[src/rtl/bridge_pkg.sv]
// Shared constants for the CPU bridge: region bases, window offsets, interrupt bit indices.
package bridge_pkg;

  localparam logic [31:0] DM_TOP    = 32'h0000_2FFF;
  localparam logic [31:0] TC0_BASE  = 32'h0000_7F00;
  localparam logic [31:0] TC1_BASE  = 32'h0000_7F10;
  localparam logic [31:0] INT_BASE  = 32'h0000_7F20;
  localparam logic [31:0] WIN_BYTES = 32'd12;

  // Byte offsets inside a 12-byte window; bases are 16-byte aligned so addr[3:0] is the offset.
  localparam logic [3:0] OFF_CTRL   = 4'h0;
  localparam logic [3:0] OFF_PRESET = 4'h4;
  localparam logic [3:0] OFF_COUNT  = 4'h8;
  localparam logic [3:0] OFF_ACK    = 4'h0;
  localparam logic [3:0] OFF_MASK   = 4'h4;
  localparam logic [3:0] OFF_PEND   = 4'h8;

  localparam int IRQ_TC0 = 0;
  localparam int IRQ_TC1 = 1;
  localparam int IRQ_EXT = 2;

  typedef enum logic [2:0] {
    RGN_NONE = 3'd0,
    RGN_DM   = 3'd1,
    RGN_TC0  = 3'd2,
    RGN_TC1  = 3'd3,
    RGN_INT  = 3'd4
  } region_e;

  function automatic logic in_window(input logic [31:0] addr, input logic [31:0] base);
    return (addr >= base) && (addr < base + WIN_BYTES);
  endfunction

endpackage

[src/rtl/sys_bridge_irq_ctrl_if.sv]
// CPU M-stage data port as seen by the bridge.
interface sys_bridge_irq_ctrl_if;
  // No valid/ready: the port is single-cycle. A store is present when cpu_byteen != 0,
  // a load when cpu_load = 1; cpu_rdata and the error flags answer combinationally in
  // the same cycle, and side effects commit at the clock edge that ends the cycle.
  logic [31:0] cpu_addr;
  logic [31:0] cpu_wdata;
  logic [3:0]  cpu_byteen;
  logic        cpu_load;
  logic        cpu_ld_word;
  logic        exc_kill;
  logic [31:0] cpu_rdata;
  logic        err_load;
  logic        err_store;

  modport master (
    output cpu_addr, cpu_wdata, cpu_byteen, cpu_load, cpu_ld_word, exc_kill,
    input  cpu_rdata, err_load, err_store
  );

  modport slave (
    input  cpu_addr, cpu_wdata, cpu_byteen, cpu_load, cpu_ld_word, exc_kill,
    output cpu_rdata, err_load, err_store
  );
endinterface

[src/rtl/irq_pend_unit.sv]
// Sticky, maskable interrupt-pending state with rising-edge capture.
// IRQ_SYNC_EN adds a 2-flop synchronizer on every source ahead of edge detection.
module irq_pend_unit
  import bridge_pkg::*;
(
  input  logic       clk,
  input  logic       reset,
  input  logic [2:0] irq_in,
  input  logic       mask_we,
  input  logic [2:0] mask_wdata,
  input  logic [2:0] pend_clr,
  output logic [2:0] mask_o,
  output logic [2:0] pend_o,
  output logic [5:0] hwint
);

  logic [2:0] level;
  logic [2:0] prev_q, prev_d;
  logic [2:0] pend_q, pend_d;
  logic [2:0] mask_q, mask_d;

`ifdef IRQ_SYNC_EN
  logic [2:0] sync1_q, sync1_d;
  logic [2:0] sync2_q, sync2_d;

  always_comb begin
    sync1_d = irq_in;
    sync2_d = sync1_q;
    level   = sync2_q;
  end

  always_ff @(posedge clk) begin
    if (reset) begin
      sync1_q <= 3'b000;
      sync2_q <= 3'b000;
    end else begin
      sync1_q <= sync1_d;
      sync2_q <= sync2_d;
    end
  end
`else
  always_comb begin
    level = irq_in;
  end
`endif

  // A new edge beats a clear landing in the same cycle.
  always_comb begin
    prev_d = level;
    pend_d = (pend_q & ~pend_clr) | (level & ~prev_q);
    mask_d = mask_we ? mask_wdata : mask_q;
  end

  always_ff @(posedge clk) begin
    if (reset) begin
      prev_q <= 3'b000;
      pend_q <= 3'b000;
      mask_q <= 3'b111;
    end else begin
      prev_q <= prev_d;
      pend_q <= pend_d;
      mask_q <= mask_d;
    end
  end

  always_comb begin
    mask_o = mask_q;
    pend_o = pend_q;
    hwint  = {3'b000, pend_q & mask_q};
  end

endmodule

[src/rtl/sys_bridge_irq_ctrl.sv]
// Bridge between the CPU M-stage data port and DM, TC0, TC1 and the interrupt window.
// Build option IRQ_SYNC_EN (inside irq_pend_unit) synchronizes the interrupt sources.
module sys_bridge_irq_ctrl
  import bridge_pkg::*;
(
  input  logic                   clk,
  input  logic                   reset,
  sys_bridge_irq_ctrl_if.slave   cpu,
  output logic [31:0]            dm_addr,
  output logic [31:0]            dm_wdata,
  output logic [3:0]             dm_byteen,
  input  logic [31:0]            dm_rdata,
  output logic                   tc0_we,
  output logic                   tc1_we,
  output logic [29:0]            tc_addr,
  output logic [31:0]            tc_wdata,
  input  logic [31:0]            tc0_rdata,
  input  logic [31:0]            tc1_rdata,
  input  logic                   irq_tc0,
  input  logic                   irq_tc1,
  input  logic                   irq_ext,
  output logic [31:0]            int_addr,
  output logic [3:0]             int_byteen,
  output logic [5:0]             hwint
);

  region_e    region;
  logic [3:0] woff;
  logic       st, ld, is_tc, is_int, full_word, wr_ok;
  logic       mask_we;
  logic [2:0] pend_clr;
  logic [2:0] mask_v, pend_v;

  always_comb begin
    region = RGN_NONE;
    if (cpu.cpu_addr <= DM_TOP)                  region = RGN_DM;
    else if (in_window(cpu.cpu_addr, TC0_BASE))  region = RGN_TC0;
    else if (in_window(cpu.cpu_addr, TC1_BASE))  region = RGN_TC1;
    else if (in_window(cpu.cpu_addr, INT_BASE))  region = RGN_INT;
  end

  always_comb begin
    woff      = {cpu.cpu_addr[3:2], 2'b00};
    st        = (|cpu.cpu_byteen) & ~cpu.exc_kill;
    ld        = cpu.cpu_load & ~cpu.exc_kill;
    is_tc     = (region == RGN_TC0) || (region == RGN_TC1);
    is_int    = (region == RGN_INT);
    full_word = (cpu.cpu_byteen == 4'hF);

    // Peripheral windows take word accesses only; COUNT is read-only.
    cpu.err_store = st & ((region == RGN_NONE)
                          | ((is_tc | is_int) & ~full_word)
                          | (is_tc & (woff == OFF_COUNT)));
    cpu.err_load  = ld & ((region == RGN_NONE)
                          | ((is_tc | is_int) & ~cpu.cpu_ld_word));
    wr_ok = st & ~cpu.err_store & ~cpu.err_load;
  end

  always_comb begin
    dm_addr    = cpu.cpu_addr;
    dm_wdata   = cpu.cpu_wdata;
    dm_byteen  = (wr_ok && region == RGN_DM) ? cpu.cpu_byteen : 4'h0;
    tc0_we     = wr_ok && (region == RGN_TC0);
    tc1_we     = wr_ok && (region == RGN_TC1);
    tc_addr    = cpu.cpu_addr[31:2];
    tc_wdata   = cpu.cpu_wdata;
    int_addr   = cpu.cpu_addr;
    int_byteen = (wr_ok && is_int && woff == OFF_ACK) ? cpu.cpu_byteen : 4'h0;
    mask_we    = wr_ok && is_int && (woff == OFF_MASK);
  end

  always_comb begin
    pend_clr          = 3'b000;
    pend_clr[IRQ_TC0] = tc0_we && (woff == OFF_CTRL);
    pend_clr[IRQ_TC1] = tc1_we && (woff == OFF_CTRL);
    pend_clr[IRQ_EXT] = |int_byteen;
    if (wr_ok && is_int && woff == OFF_PEND)
      pend_clr = pend_clr | cpu.cpu_wdata[2:0];
  end

  always_comb begin
    cpu.cpu_rdata = 32'h0;
    case (region)
      RGN_DM:  cpu.cpu_rdata = dm_rdata;
      RGN_TC0: cpu.cpu_rdata = tc0_rdata;
      RGN_TC1: cpu.cpu_rdata = tc1_rdata;
      RGN_INT: begin
        if (woff == OFF_MASK)      cpu.cpu_rdata = {29'h0, mask_v};
        else if (woff == OFF_PEND) cpu.cpu_rdata = {29'h0, pend_v};
      end
      default: cpu.cpu_rdata = 32'h0;
    endcase
  end

  irq_pend_unit u_irq_pend_unit (
    .clk        (clk),
    .reset      (reset),
    .irq_in     ({irq_ext, irq_tc1, irq_tc0}),
    .mask_we    (mask_we),
    .mask_wdata (cpu.cpu_wdata[2:0]),
    .pend_clr   (pend_clr),
    .mask_o     (mask_v),
    .pend_o     (pend_v),
    .hwint      (hwint)
  );

endmodule

[src/flat_wrapper.sv]
// flat-port wrapper written by rule: the top's interface ports become plain ports
module sys_bridge_irq_ctrl_flat import bridge_pkg::*;
  (clk, reset, dm_addr, dm_wdata, dm_byteen, dm_rdata, tc0_we, tc1_we, tc_addr, tc_wdata, tc0_rdata, tc1_rdata, irq_tc0, irq_tc1, irq_ext, int_addr, int_byteen, hwint, cpu_cpu_addr, cpu_cpu_wdata, cpu_cpu_byteen, cpu_cpu_load, cpu_cpu_ld_word, cpu_exc_kill, cpu_cpu_rdata, cpu_err_load, cpu_err_store);
  sys_bridge_irq_ctrl_if cpu_i ();
  input  logic clk;
  input  logic reset;
  output logic [31:0] dm_addr;
  output logic [31:0] dm_wdata;
  output logic [3:0] dm_byteen;
  input  logic [31:0] dm_rdata;
  output logic tc0_we;
  output logic tc1_we;
  output logic [29:0] tc_addr;
  output logic [31:0] tc_wdata;
  input  logic [31:0] tc0_rdata;
  input  logic [31:0] tc1_rdata;
  input  logic irq_tc0;
  input  logic irq_tc1;
  input  logic irq_ext;
  output logic [31:0] int_addr;
  output logic [3:0] int_byteen;
  output logic [5:0] hwint;
  input wire logic [$bits(cpu_i.cpu_addr)-1:0] cpu_cpu_addr;
  input wire logic [$bits(cpu_i.cpu_wdata)-1:0] cpu_cpu_wdata;
  input wire logic [$bits(cpu_i.cpu_byteen)-1:0] cpu_cpu_byteen;
  input wire logic [$bits(cpu_i.cpu_load)-1:0] cpu_cpu_load;
  input wire logic [$bits(cpu_i.cpu_ld_word)-1:0] cpu_cpu_ld_word;
  input wire logic [$bits(cpu_i.exc_kill)-1:0] cpu_exc_kill;
  output wire logic [$bits(cpu_i.cpu_rdata)-1:0] cpu_cpu_rdata;
  output wire logic [$bits(cpu_i.err_load)-1:0] cpu_err_load;
  output wire logic [$bits(cpu_i.err_store)-1:0] cpu_err_store;
  assign cpu_i.cpu_addr = cpu_cpu_addr;
  assign cpu_i.cpu_wdata = cpu_cpu_wdata;
  assign cpu_i.cpu_byteen = cpu_cpu_byteen;
  assign cpu_i.cpu_load = cpu_cpu_load;
  assign cpu_i.cpu_ld_word = cpu_cpu_ld_word;
  assign cpu_i.exc_kill = cpu_exc_kill;
  assign cpu_cpu_rdata = cpu_i.cpu_rdata;
  assign cpu_err_load = cpu_i.err_load;
  assign cpu_err_store = cpu_i.err_store;
  sys_bridge_irq_ctrl u_core (.clk(clk), .reset(reset), .cpu(cpu_i), .dm_addr(dm_addr), .dm_wdata(dm_wdata), .dm_byteen(dm_byteen), .dm_rdata(dm_rdata), .tc0_we(tc0_we), .tc1_we(tc1_we), .tc_addr(tc_addr), .tc_wdata(tc_wdata), .tc0_rdata(tc0_rdata), .tc1_rdata(tc1_rdata), .irq_tc0(irq_tc0), .irq_tc1(irq_tc1), .irq_ext(irq_ext), .int_addr(int_addr), .int_byteen(int_byteen), .hwint(hwint));
endmodule
[config.mk]
export PLATFORM = asap7
export DESIGN_NAME = sys_bridge_irq_ctrl_flat
export DESIGN_NICKNAME = d
export VERILOG_FILES = /design/src/rtl/bridge_pkg.sv /design/src/rtl/sys_bridge_irq_ctrl_if.sv /design/src/rtl/irq_pend_unit.sv /design/src/rtl/sys_bridge_irq_ctrl.sv /design/src/flat_wrapper.sv
export SDC_FILE = /design/constraint.sdc
export NUM_CORES = 1
export LEC_CHECK = 0
export BUFFER_PORTS_ARGS = -buffer_cell BUFx3_ASAP7_75t_R
export CAP_MARGIN = 5
export CELL_PAD_IN_SITES_DETAIL_PLACEMENT = 1
export CELL_PAD_IN_SITES_GLOBAL_PLACEMENT = 2
export CORE_UTILIZATION = 13
export CORNER = TC
export CTS_BUF_LIST = BUFx4_ASAP7_75t_R BUFx8_ASAP7_75t_R
export CTS_CLUSTER_SIZE = 28
export DETAILED_ROUTE_END_ITERATION = 16
export PLACE_DENSITY_LB_ADDON = 0.2
export SLEW_MARGIN = 20
export SYNTH_ARGS = -nofsm -noshare
export SYNTH_HDL_FRONTEND = slang
export SYNTH_SLANG_ARGS = --single-unit
[constraint.sdc]
# times in ps, capacitances in fF
create_clock -name clk -period 310 [get_ports clk]
set_input_delay 0 -clock clk [delete_from_list [all_inputs] [get_ports clk]]
set_output_delay 0 -clock clk [all_outputs]
set_load 1 [all_outputs]
==> Word-level counts from Yosys, hierarchy flattened <==
Cells that the tools add are included.
{ "word_totals": {"register_bits": 9, "out_inout_bits": 208, "word_cells": 69} }
{ "op_classes": {"magnitude_cmp": 7, "n_eq_ne": 7, "n_mux": 10, "bitwise": 25, "n_reduce_logical": 17} }
{ "ops": {"columns": ["op", "n"], "rows": [
  ["one-hot mux 32 bit (4 select lines)", 1],
  [">= comparator 32 x 15 -> 1 bit (second input constant)", 3],
  ["< comparator 32 x 15 -> 1 bit (second input constant)", 3],
  ["less-or-equal comparator 32 x 14 -> 1 bit (second input constant)", 1],
  ["two-way mux 32 bit", 1],
  ["two-way mux 3 bit", 6],
  ["logical AND 1 bit", 12],
  ["AND 1 bit", 9],
  ["AND 3 bit", 3],
  ["two-way mux 4 bit", 2],
  ["OR reduction 4 bit", 2],
  ["== test 3 x 2 -> 1 bit (second input constant)", 2],
  ["inverter 3 bit", 2],
  ["bitwise OR 3 bit", 2],
  ["inverter 1 bit", 5],
  ["== test 4 bit (second input constant)", 1],
  ["zero test 4 bit", 1],
  ["bitwise OR 1 bit", 4],
  ["== test 3 x 1 -> 1 bit (second input constant)", 1],
  ["== test 3 bit (second input constant)", 1],
  ["zero test 3 bit", 1],
  ["== test 2 x 1 -> 1 bit (second input constant)", 1],
  ["== test 2 bit (second input constant)", 1],
  ["logical OR 1 bit", 1]
]} }

==> Longest topological paths before layout <==
Gate-level depths: netlist (run 1).
{ "logic_depth": {"depth_word": 25, "mapped_depth": 8} }

==> Hierarchy <==
Synthesis (run 1) repeated with hierarchy kept, for this count alone.
{ "unflattened": {"cells_unflattened": 319, "hier_area_um2": 30.895} }
{ "by_module_without_submodules": {"columns": ["module", "n_inst", "cells_per_inst", "area_per_inst_um2"], "rows": [
  ["sys_bridge_irq_ctrl", 1, 274, 25.180],
  ["irq_pend_unit", 1, 45, 5.715]
]} }

==> Least setup slack after synthesis (run 1) <==
No wires, ideal clock.
{ "synth_path": {"path_type": "input -> register", "start": "in cpu_cpu_addr[26]", "end": "reg u_core.u_irq_pend_unit.pend_q[0], in the netlist u_core.u_irq_pend_unit.pend_o[0]", "setup_time_ps": 5.8, "arrival_ps": 256.3, "required_time_ps": 304.2, "path_slack_ps": 48.0, "cell_stages": 7, "n_path_buf": 1, "path_cell_list": "OR4x1 > OR5x1 > OR4x1 > BUFx6f > OR3x1 > OR4x1 > AO22x2"} }
{ "synth_via": {"elab_chain_cells": 23, "elab_cells_between_ends": 41, "classes_between": "7 x order compare; 3 x eq/ne; 5 x mux; 17 x bitwise; 9 x reduce/logical"} }
{ "synth_lines": {"columns": ["element", "line_no", "rtl"], "rows": [
  ["start, declared", "flat_wrapper.sv:23", "input wire logic [$bits(cpu_i.cpu_addr)-1:0] cpu_cpu_addr;"],
  [">= comparator 32 x 15 -> 1 bit / < comparator 32 x 15 -> 1 bit (equally long branches)", "bridge_pkg.sv:31", "return (addr >= base) && (addr < base + WIN_BYTES);"],
  ["logical AND 1 bit", "bridge_pkg.sv:31", null],
  ["two-way mux 3 bit", "sys_bridge_irq_ctrl.sv:39", "else if (in_window(cpu.cpu_addr, INT_BASE)) region = RGN_INT;"],
  ["two-way mux 3 bit", "sys_bridge_irq_ctrl.sv:38", "else if (in_window(cpu.cpu_addr, TC1_BASE)) region = RGN_TC1;"],
  ["two-way mux 3 bit", "sys_bridge_irq_ctrl.sv:37", "else if (in_window(cpu.cpu_addr, TC0_BASE)) region = RGN_TC0;"],
  ["two-way mux 3 bit *", "sys_bridge_irq_ctrl.sv:36", "if (cpu.cpu_addr <= DM_TOP) region = RGN_DM;"],
  ["== test 3 x 2 -> 1 bit (on tied branches)", "sys_bridge_irq_ctrl.sv:46, sys_bridge_irq_ctrl.sv:63", null],
  ["logical OR 1 bit", "sys_bridge_irq_ctrl.sv:46", "is_tc = (region == RGN_TC0) || (region == RGN_TC1);"],
  ["[... 6 more ...]", null, null],
  ["AND 1 bit (2 in a row)", "sys_bridge_irq_ctrl.sv:56", "wr_ok = st & ~cpu.err_store & ~cpu.err_load;"],
  ["logical AND 1 bit", "sys_bridge_irq_ctrl.sv:63", "tc0_we = wr_ok && (region == RGN_TC0);"],
  ["logical AND 1 bit", "sys_bridge_irq_ctrl.sv:74", "pend_clr[IRQ_TC0] = tc0_we && (woff == OFF_CTRL);"],
  ["bitwise OR 3 bit", "sys_bridge_irq_ctrl.sv:78", "pend_clr = pend_clr | cpu.cpu_wdata[2:0];"],
  ["two-way mux 3 bit *", "sys_bridge_irq_ctrl.sv:77", "if (wr_ok && is_int && woff == OFF_PEND)"],
  ["inverter 3 bit *", "irq_pend_unit.sv:50", "pend_d = (pend_q & ~pend_clr) | (level & ~prev_q);"],
  ["AND 3 bit *", "irq_pend_unit.sv:50", null],
  ["bitwise OR 3 bit *", "irq_pend_unit.sv:50", null],
  ["end signal, assigned", "irq_pend_unit.sv:61", "pend_q <= pend_d;"],
  ["end, declared", "irq_pend_unit.sv:19", "logic [2:0] pend_q, pend_d;"]
]} }
Mark *: on every way between the ends. The rest lies on a longest branch, timed or not.
A chain may end at the register's enable or synchronous reset.

==> Final worst setup path (run 1) <==
{ "layout_path": {"start": "in cpu_cpu_addr[26]", "end": "out cpu_cpu_rdata[1]"} }
{ "layout_via": {"elab_chain_cells": 8, "elab_cells_between_ends": 19, "classes_between": "7 x order compare; 4 x eq/ne; 5 x mux; 3 x reduce/logical"} }
{ "layout_lines": {"columns": ["element", "line_no", "rtl"], "rows": [
  [">= comparator 32 x 15 -> 1 bit / < comparator 32 x 15 -> 1 bit (equally long branches)", "bridge_pkg.sv:31", null],
  ["logical AND 1 bit", "bridge_pkg.sv:31", null],
  ["two-way mux 3 bit", "sys_bridge_irq_ctrl.sv:39", null],
  ["two-way mux 3 bit", "sys_bridge_irq_ctrl.sv:38", null],
  ["two-way mux 3 bit", "sys_bridge_irq_ctrl.sv:37", null],
  ["two-way mux 3 bit *", "sys_bridge_irq_ctrl.sv:36", null],
  ["== test 3 bit, or another cell as far along", "sys_bridge_irq_ctrl.sv:83", "case (region)"],
  ["one-hot mux 32 bit (4 select lines) *", "sys_bridge_irq_ctrl.sv:83", null],
  ["end, declared", "flat_wrapper.sv:29", "output wire logic [$bits(cpu_i.cpu_rdata)-1:0] cpu_cpu_rdata;"]
]} }
Marked as above.

==> metrics.md, run 1 <==
| Metric | Value |
|---|---|
| Final Wtd Congestion | 0.547 |
| # hold bufs at CTS | 6 |
| WHS Path Cells | 0 |
| Setup TNS | 0 ps |
| Final setup fails | 0 |
| RSZ-0062 raised after global routing | false |
| #FFs+latches synth | 9 |
| Internal power | 0.124 mW |
| Critical path depth | 10 |
| Crit path buf inv count | 4 |
| WL final | 1.46 mm |
| Detail Placement HPWL | 1.31 mm |
| H-Tree Depth | 1 |
| Port Buf Inserts | 283 |
| Core ar. | 230 sq um |
| Sw Ratio | 0.278 |
| VDD IR max | 1290 uV |
| Inserted Diodes | 0 |
| Crit end category | output port |
| Hold Path Class | in -> out |
| Std cell rows | 56 |
| Critical-path top delay cell | OR5x1 |
| Place WS | 9.82 ps |
| Worst Slack Setup Final | 23.3 ps |
| Post-route antenna net violation count | 0 |
| DR WL M4 | 153 um |
| DRC Markers | 0 |
| Cell Count, Final, Fillers Out | 556 |
| # placed instances | 546 |
| CP Cell Sequence | BUFx3, OR4x1, OR5x1, BUFx3, OR3x1, NOR2x1, BUFx3, AO222x2, AO21x1, BUFx3 |
| Max-cap viol count | 0 |
| Ys Warns | 1 |
| CTS tree | done |
| Wl on M2 | 522 um |
| Clk Latency, worst-skew pair | 47 ps |
| Synth Instances | 315 |
| WL per Instance | 2.63 um |
| Drt pass-1 iters | 3 |
| Worst path max stage delay | 52 ps |
| Die footprint | 299 sq um |
| Crit path max-delay family | simple AND/OR/NAND/NOR gates |
| Post-CTS Resized | 0 |
| Setup Buffers After CTS | 0 |
| Worst R2R End | u_core.u_irq_pend_unit.pend_o[1] |
| Final Power | 0.172 mW |
| M3 WL post-DR | 589 um |
| Tcrit/Tclk final | 0.925 |
| Share of cells above drive strength 1 | 0.802 |
| Comb pwr share | 0.579 |
| Worst slew pin tran | 69.6 ps |
| Layout overhead on the synthesized area | 55.8% |
| Die width | 17.3 um |
| Overflow after GRT | 0 |
| Slew HR | 0.782 |
| Outcome | completed |
| Clock Path Buffers | 2 |
| Critical Path AT | 287 ps |
| Clk pwr share | 0.202 |
| Reg-to-Reg Start | u_core.u_irq_pend_unit.pend_o[1] |
| Lkg Pwr | 52.6 nW |
| Fillers | 1197 |
| Iteration-0 DRC count of the detailed router | 44 |
| Switching Power | 0.0478 mW |
| DR vias/cell | 6.13 |
| Hold Startpoint | cpu_cpu_wdata[8] |
| First-pass GRT wire length | 2.07 mm |
| Post-route cell area | 47.4 sq um |
| Pin count of the biggest net entering global routing | 23 |
| CP startpoint kind | primary input |
| Final nets | 617 |
| Area of the multi-input gates | 14.2 sq um |
| Vias in the first global route | 3494 |
| Mapped Area | 30.4 sq um |
| PwrDens | 3630 nW/um^2 |
| Synthesized area per cell | 0.0966 sq um |
| Final min period | 287 ps |
| Final Hold Fails | 0 |
| Worst Reg2Reg Path Length in Cells | 3 |
| Max-slew violations | 0 |
| Skew final | 1.06 ps |
| CTS sink count | 9 |
| Root Buffer | BUFx4 |
| Io pins | 380 |
| Cell variety after synth | 28 |
| Overall Global Routing Usage | 0.0550 |
| Total CTS buffers | 3 |
| Total number of vias | 3406 |
| Initial Utilization | 0.132 |
| Hold EP | dm_wdata[8] |
| Max Fanout on Critical Path | 14 |
| FF/Latch Area | 2.62 sq um |
| Max Fclk | 3490 MHz |
| Sequential share of the synthesized area | 0.0863 |
| Req. time, crit path | 310 ps |
| Most frequent CP cell | BUFx3 |
| WS Path Type | in -> out |
| R2R Setup Slk | 169 ps |
| Die height | 17.3 um |
| Seq pwr share | 0.219 |
| Post-placement cell area | 46.6 sq um |
logic make-up (layout without fill, tap and decap cells):
kind of cell           count (synthesis)  count (layout)  share of synthesized area
AOI/OAI and AO/OA                     55              55                      0.278
buffers and inverters                190             317                      0.445
and+or+nand+nor                       60              60                      0.190
DFF                                    9               9                     0.0863
other                                  1               3                    0.00144
flip-flops by register name (all words and copies together) (netlist names):
register and cells:
u_core.u_irq_pend_unit.mask_o 3, u_core.u_irq_pend_unit.pend_o 3, u_core.u_irq_pend_unit.prev_q 3
power by group through the flow:
stage	Combinational, mW	Sequential (mW)	Clock (mW)
after floorplan	0.0526	0.0384	0
after global placement	0.0999	0.0387	0
after detailed placement	0.100	0.0387	0
after CTS	0.102	0.0377	0.0349
after global routing	0.105	0.0378	0.0360
final	0.0997	0.0377	0.0349
per-stage QoR:
stage / hold slack [ps] / utilization
final: 0.0302 / 0.206
after global routing: 0.0350 / 0.206
after CTS: 0.0300 / 0.206
after detailed placement: 0.0300 / 0.202
after global placement: 0.0300 / 0.202
after floorplan: 7.83 / -
metal layers:
layer,part of all wire,vias up,GRT usage
M1,-,1227,-
M2,0.36,1590,0.108
M3,0.40,329,0.0982
M4,0.10,232,0.0266
M5,0.13,28,0.0385
M6,0.0027,0,0.00209
M7,0,-,0
worst max path at each step:
stage                      from                                to  slack (ps)
3_3_place_gp   cpu_cpu_addr[26]  u_core.u_irq_pend_unit.pend_o[1]          11
5_1_grt        cpu_cpu_addr[26]                  cpu_cpu_rdata[1]          10
3_5_place_dp   cpu_cpu_addr[26]  u_core.u_irq_pend_unit.pend_o[1]          10
6_report       cpu_cpu_addr[26]                  cpu_cpu_rdata[1]          23
2_1_floorplan  cpu_cpu_addr[26]  u_core.u_irq_pend_unit.pend_o[0]          48
4_1_cts        cpu_cpu_addr[26]                  cpu_cpu_rdata[1]          21
placed cells by master (no fill, tap or decap):
cell / instances
NOR2x1: 7
NAND3x1: 1
BUFx4: 4
AO222x2: 32
BUFx3: 290
TIELOx1: 3
AND2x2: 8
OR2x2: 2
BUFx6f: 2
NOR3x1: 2
OR3x1: 7
OAI22x1: 3
BUFx2: 6
AND4x1: 2
DFFHQNx1: 9
OR5x1: 2
OA211x2: 3
AO32x1: 1
AND3x2: 1
AND3x1: 4
OR4x1: 14
AO21x1: 6
OA31x2: 2
OAI21x1: 2
OA33x2: 1
OA21x2: 3
INVx1: 15
AO22x2: 2
NAND2x1: 10
final cells by class:
class / instances / area share
repair buffers: 298 / 0.551
multi-input cells: 115 / 0.300
well taps: 112 / 0.0689
flip-flops and latches: 9 / 0.0554
inverters: 15 / 0.0138
clock buffers: 4 / 0.00861
tie cells: 3 / 0.00277
cell usage after synthesis:
| library cell | n | area (sq um) |
|---|---|---|
| AND2x2 | 8 | 0.700 |
| AND3x1 | 4 | 0.350 |
| AND3x2 | 1 | 0.102 |
| AND4x1 | 2 | 0.204 |
| AO21x1 | 6 | 0.525 |
| AO222x2 | 32 | 5.60 |
| AO22x2 | 2 | 0.292 |
| AO32x1 | 1 | 0.117 |
| BUFx2 | 171 | 12.5 |
| BUFx3 | 3 | 0.262 |
| BUFx6f | 1 | 0.146 |
| DFFHQNx1 | 9 | 2.62 |
| INVx1 | 15 | 0.656 |
| NAND2x1 | 10 | 0.875 |
| NAND3x1 | 1 | 0.160 |
| NOR2x1 | 7 | 0.612 |
| NOR3x1 | 2 | 0.321 |
| OA211x2 | 3 | 0.350 |
| OA21x2 | 3 | 0.306 |
| OA31x2 | 2 | 0.437 |
| OA33x2 | 1 | 0.146 |
| OAI21x1 | 2 | 0.233 |
| OAI22x1 | 3 | 0.437 |
| OR2x2 | 2 | 0.175 |
| OR3x1 | 7 | 0.612 |
| OR4x1 | 14 | 1.43 |
| OR5x1 | 2 | 0.233 |
| TIELOx1 | 1 | 0.0437 |
Note: power is estimated with default switching activity, not from simulation.
==> inputs of run 2 (changes only) <==
Settings changed: BUFFER_PORTS_ARGS -buffer_cell BUFx3_ASAP7_75t_R to -buffer_cell BUFx2_ASAP7_75t_R, SYNTH_HIERARCHICAL from default to 1, SYNTH_MINIMUM_KEEP_SIZE from default to 0.
==> run 2 against run 1 <==
Count of clock-buffer cells in the layout unchanged. Flip-flop and latch count unchanged. Clock skew fell by 0.98 ps. Highest routed layer unchanged. Worst setup slack gained 2.1 ps. Final cell count up 1.6%. Sequential power is 2% lower.
==> metrics.md, run 2 <==
| Metric | Value |
|---|---|
| R2R Setup Slk | 184 ps |
| Final min period | 285 ps |
| Max Fanout on Critical Path | 5 |
| Req. time, crit path | 310 ps |
| Hold Path Class | in -> out |
| Clk Latency, worst-skew pair | 47 ps |
| Overflow after GRT | 0 |
| Area leader, netlist | BUFx2 |
| Post-synth top cells | BUFx2, AO222x2, INVx1 |
| Die height | 17.4 um |
| WL per Instance | 2.47 um |
| Most frequent cells in the layout | BUFx2, AO222x2, INVx1 |
| Hold Startpoint | cpu_cpu_wdata[23] |
| Outcome | completed |
| Final setup fails | 0 |
| Initial Utilization | 0.133 |
| WL final | 1.40 mm |
| Final Hold Fails | 0 |
| Total number of vias | 3313 |
| Io pins | 380 |
| Critical Path AT | 285 ps |
| Final nets | 626 |
| Reg-to-Reg Start | u_core/u_irq_pend_unit/pend_o[0] |
| CP startpoint kind | primary input |
| Setup Buffers After CTS | 0 |
| Synth top area cells | BUFx2, AO222x2, DFFHQNx1, AND3x1, AND5x2 |
| WS Path Type | in -> out |
| Total CTS buffers | 3 |
| RSZ-0062 raised after global routing | false |
| Sequential share of the synthesized area | 0.0849 |
| # placed instances | 553 |
| #FFs+latches synth | 9 |
| Setup TNS | 0 ps |
| H-Tree Depth | 1 |
| PwrDens | 3500 nW/um^2 |
| Skew final | 0.0839 ps |
| Cell variety after synth | 26 |
| Root Buffer | BUFx4 |
| CP Cell Sequence | BUFx2, AND4x1, AND5x2, AND5x2, OA211x2, OR3x4, BUFx3, AND4x2, BUFx2 |
| Area share of the largest cell type after synthesis | 0.411 |
| Ys flop type | DFFHQNx1 |
| Slew HR | 0.707 |
| Overall Global Routing Usage | 0.0518 |
| Die footprint | 303 sq um |
| Max-slew violations | 0 |
| Share of cells above drive strength 1 | 0.830 |
| VDD IR max | 1420 uV |
| DRC Markers | 0 |
| CTS sink count | 9 |
| Final Wtd Congestion | 0.554 |
| Synthesized area per cell | 0.0968 sq um |
| Count leader, synth | BUFx2 |
| WHS Path Cells | 0 |
| Clock Path Buffers | 2 |
| Die width | 17.4 um |
| Hold EP | dm_wdata[23] |
| Iteration-0 DRC count of the detailed router | 56 |
| Detail Placement HPWL | 1.23 mm |
| Ys Warns | 34 |
| Worst path max stage delay | 45 ps |
| Cell Count, Final, Fillers Out | 565 |
| Max Fclk | 3510 MHz |
| Crit path max-delay family | simple AND/OR/NAND/NOR gates |
| Std cell rows | 56 |
| Inserted Diodes | 0 |
| Worst slew pin tran | 93.8 ps |
| Crit end category | output port |
| Tcrit/Tclk final | 0.918 |
| Layout overhead on the synthesized area | 42.7% |
| Core ar. | 233 sq um |
| Fillers | 1245 |
| Drt pass-1 iters | 3 |
| Port Buf Inserts | 283 |
| First-pass GRT wire length | 1.98 mm |
| Mapped Area | 30.9 sq um |
| Lkg Pwr | 43.3 nW |
| Pin count of the biggest net entering global routing | 34 |
| DR vias/cell | 5.86 |
| Most common cell after layout, fill and taps aside | BUFx2 |
| Async SR Flop Fraction | 0 |
| CTS tree | done |
| Vias in the first global route | 3445 |
| Critical-path top delay cell | AND5x2 |
| Worst Reg2Reg Path Length in Cells | 3 |
| Synth Instances | 319 |
| Worst R2R End | u_core/u_irq_pend_unit/pend_o[0] |
| Post-route antenna net violation count | 0 |
| Crit path buf inv count | 3 |
| Max-cap viol count | 0 |
## run 2: changes by cell type in the layout (fill, tap and decap cells not counted), moves of 4 or more
cell,before,now
BUFx2,6,291
BUFx3,290,12
AND3x1,4,14
OR4x1,14,5
OR3x1,7,0
AND4x2,0,5
NAND2x1,10,5
INVx3,0,4
## run 2: worst max-delay path by stage
stage,startpoint,to,slack [ps],depth (start not counted)
final,cpu_cpu_addr[10],int_byteen[1],25,9
after global routing,cpu_cpu_addr[25],int_byteen[3],12,9
after CTS,cpu_cpu_addr[10],int_byteen[2],23,9
after detailed placement,cpu_cpu_addr[10],u_core/u_irq_pend_unit/mask_o[0],7,10
after global placement,cpu_cpu_addr[25],u_core/u_irq_pend_unit/mask_o[0],8,10
after floorplan,cpu_cpu_addr[14],u_core/u_irq_pend_unit/mask_o[0],23,9
## run 2: worst reg2reg max path, delay by kind of cell, from the launching register on
| family | cells | stage delay (ps) |
|---|---|---|
| compound gates | 1 | 24 |
| flops | 1 | 63 |
| buf+inv | 1 | 12 |
| simple gates | 1 | 18 |
## run 2: cell families after synthesis
| family | after synthesis | share of synthesized area |
|---|---|---|
| buf+inv | 195 | 0.447 |
| flops | 9 | 0.0849 |
| compound gates | 53 | 0.257 |
| simple gates | 61 | 0.209 |
| other cells | 1 | 0.00142 |
## run 2: per-layer routing
metal	vias up	global-route usage	wire (um)
M5	28	0.0199	102
M4	162	0.0344	233
M7	-	0	0
M2	1571	0.106	520
M1	1237	-	-
M3	315	0.0937	538
M6	0	0.00228	3
## run 2: per-stage QoR
step / instance area (sq um) / hold WS [ps] / setup slack [ps] / util / power [mW]
floorplan: 31.0 / 7.06 / 23.4 / - / 0.0905
global placement: 43.1 / 0.0300 / 7.91 / 0.185 / 0.120
detailed placement: 43.1 / 0.0300 / 7.18 / 0.185 / 0.119
CTS: 44.1 / 0.0300 / 23.2 / 0.189 / 0.157
global route: 44.1 / 0.0362 / 11.7 / 0.189 / 0.161
finish: 44.1 / 0.0305 / 25.3 / 0.189 / 0.154
## run 2: what timing repair did
action | CTS | global route
endpoints found under the setup margin | 0 | 0
hold endpoints to repair | 9 | 0
hold buffers | 8 | 0
resized for setup | 0 | 0
## run 2: layout make-up
class | instances | area, sq um | share of cell area
Clock buffer | 4 | 0.408 | 0.00926
Inverter | 20 | 0.991 | 0.0225
Multi-Input combinational cell | 114 | 14.4 | 0.327
Sequential cell | 9 | 2.62 | 0.0595
Tap cell | 112 | 3.27 | 0.0741
Tie cell | 3 | 0.131 | 0.00298
Timing Repair Buffer | 303 | 22.3 | 0.505
## run 2: power by group
group | leakage [nW] | internal, mW | switching (mW)
sequential | 2.00 | 0.0357 | 0.00121
combinational | 40.8 | 0.0488 | 0.0330
clock | 0.477 | 0.0230 | 0.0127
==> inputs of run 3 (changes only) <==
Settings changed: ABC_AREA from default to 1, CORE_UTILIZATION 13 to 14.
==> run 3 against run 2 <==
Clock skew barely moved. Worst setup slack got worse by 3.1 ps. Sequential power barely moved. First-iteration DRC count rose by 46%. Flip-flop and latch count did not move. Via count rose by 12%. Wire length rose by 5.5%. Die area rose by 2.7%. Hold slack barely moved. Critical path type unchanged. Critical endpoint is now int_byteen[3].
==> metrics.md, run 3 <==
| Metric | Value |
|---|---|
| GR Util M3 | 0.0947 |
| CTS tree | done |
| Synthesized area per cell | 0.0907 sq um |
| H-Tree Depth | 1 |
| Lkg Pwr | 46.1 nW |
| WL final | 1.48 mm |
| Max-cap viol count | 0 |
| Core ar. | 240 sq um |
| Top Usage Layer GRT | M2 |
| Async SR Flop Fraction | 0 |
| Critical-path top delay cell | AND3x2 |
| Synth top area cells | BUFx2, AO32x1, AO21x1, DFFHQNx1, NOR2x1 |
| Post-route antenna net violation count | 0 |
| Std cell rows | 57 |
| Mapped Area | 34.3 sq um |
| DRC Markers | 0 |
| Iteration-0 DRC count of the detailed router | 82 |
| Max Fanout on Critical Path | 5 |
| Drt pass-1 iters | 3 |
| Initial Utilization | 0.143 |
| Final hold slack | 0.0306 ps |
| M2 global-route usage | 0.0964 |
| Place WS | -1.39 ps |
| Detail Placement HPWL | 1.31 mm |
| Worst slew pin tran | 81.6 ps |
| Root Buffer | BUFx4 |
| Post-placement cell area | 47.2 sq um |
| Layout overhead on the synthesized area | 43.0% |
| Die width | 17.6 um |
| RSZ-0062 raised after global routing | false |
| Slew HR | 0.745 |
| First-pass GRT wire length | 2.04 mm |
| Die footprint | 311 sq um |
| Clock Path Buffers | 2 |
| Final nets | 703 |
| Most common cell after layout, fill and taps aside | BUFx2 |
| Vias in the first global route | 3931 |
| M4 usage | 0.0270 |
| Count leader, synth | BUFx2 |
| Hold Path Class | in -> out |
| Worst Slack Setup Final | 22.2 ps |
| Io pins | 380 |
| Share of cells above drive strength 1 | 0.653 |
| Crit end category | output port |
| Post-synth top cells | BUFx2, AO32x1, AO21x1 |
| Area leader, netlist | BUFx2 |
| Req. time, crit path | 310 ps |
| Clk Latency, worst-skew pair | 47 ps |
| Tcrit/Tclk final | 0.928 |
| CP Cell Sequence | BUFx2, NOR2x1, NAND2x1, NOR2x1, NAND2x2, NOR2x2, NAND2x2, INVx5, NOR2x1, OAI21x1, NOR3x2, BUFx3, AND3x2, BUFx2 |
| WL per Instance | 2.29 um |
| Final Wtd Congestion | 0.557 |
| Critical Path AT | 288 ps |
| Max Fclk | 3470 MHz |
| Final setup fails | 0 |
| DR vias/cell | 5.75 |
| Outcome | completed |
| Post-Route Utilization | 0.204 |
| Overall Global Routing Usage | 0.0516 |
| Inserted Diodes | 0 |
| Ys Warns | 34 |
| PwrDens | 3310 nW/um^2 |
| WS Path Type | in -> out |
| Pin count of the biggest net entering global routing | 34 |
| Final Power | 0.162 mW |
| Synth Instances | 378 |
| Post-route cell area | 49.0 sq um |
| #FFs+latches synth | 9 |
| Ys flop type | DFFHQNx1 |
| Final Hold Fails | 0 |
| Total CTS buffers | 3 |
| Max-slew violations | 0 |
| CTS sink count | 9 |
| Most frequent CP cell | NOR2x1 |
| Cell variety after synth | 27 |
| VDD IR max | 1470 uV |
| Area share of the largest cell type after synthesis | 0.374 |
| Sequential share of the synthesized area | 0.0766 |
| Overflow after GRT | 0 |
| Die height | 17.6 um |
| Total number of vias | 3705 |
| CP startpoint kind | primary input |
| Skew final | 0.0915 ps |
| Worst path max stage delay | 34 ps |
| Final min period | 288 ps |
| Port Buf Inserts | 283 |
| Most frequent cells in the layout | BUFx2, AO32x1, AO21x1 |
run 3: cell types whose count changed after synthesis, sizes merged, moves of 9 or more:
cell   before  now
AO222      32    0
AO32        0   32
AO21        9   31
NOR2        9   27
NAND2       5   19
INV        20   32
AND4       10    1
run 3: routing by layer:
layer | wire length [um] | share of wire | vias to the layer above
M6 | 7 | 0.0047 | 0
M2 | 479 | 0.32 | 1720
M1 | - | - | 1406
M4 | 187 | 0.13 | 237
M7 | 0 | 0 | -
M5 | 203 | 0.14 | 18
M3 | 597 | 0.40 | 324
run 3: report_power, final:
group          total (mW)  leakage (nW)  internal, mW  switching (mW)
Clock              0.0352         0.477        0.0230          0.0122
Combinational      0.0905          43.6        0.0507          0.0398
Sequential         0.0368          2.00        0.0357         0.00107
run 3: path summary, 6_finish.rpt:
check | startpoint | end | slack, ps | cells past startpoint
setup / recovery | cpu_cpu_addr[28] | int_byteen[3] | 22 | 14
hold / removal | cpu_cpu_wdata[9] | dm_wdata[9] | 0.03 | 0
setup reg to reg | u_core/u_irq_pend_unit/pend_o[0] | u_core/u_irq_pend_unit/pend_o[0] | 203 | 3
hold reg to reg | u_core/u_irq_pend_unit/mask_o[0] | u_core/u_irq_pend_unit/mask_o[0] | 58 | 1
run 3: worst max-delay path: cells and delay by family:
| family | cells | cell delay (ps) |
|---|---|---|
| compound gates | 1 | 20 |
| buf+inv | 4 | 80 |
| simple gates | 9 | 183 |
run 3: cell families (layout without fill, tap and decap cells):
kind of cell           Yosys count  after routing  synth area share
buffers and inverters          210            360             0.430
other                            1              3           0.00128
and+or+nand+nor                 69             69             0.207
DFF                              9              9            0.0766
AOI/OAI and AO/OA               89             89             0.285
run 3: timing repair:
item | CTS | global route
setup buffers | 0 | 2
gates resized for setup | 0 | 1
hold buffers | 17 | 0
hold endpoints to repair | 9 | 0
endpoints found under the setup margin | 0 | 4
run 3: cell type report:
cell class / count / area [sq um]
Clock buffer: 4 / 0.408
Fill cell: 1318 / 191
Inverter: 32 / 1.52
Multi-Input combinational cell: 158 / 17.0
Sequential cell: 9 / 2.62
Tap cell: 114 / 3.32
Tie cell: 3 / 0.131
Timing Repair Buffer: 324 / 24.0
run 3: through the flow:
stage	setup TNS (ps)	std cells
after floorplan	0	380
after global placement	0	622
after detailed placement	-2.46	622
after CTS	0	643
after global routing	0	644
final	0	644
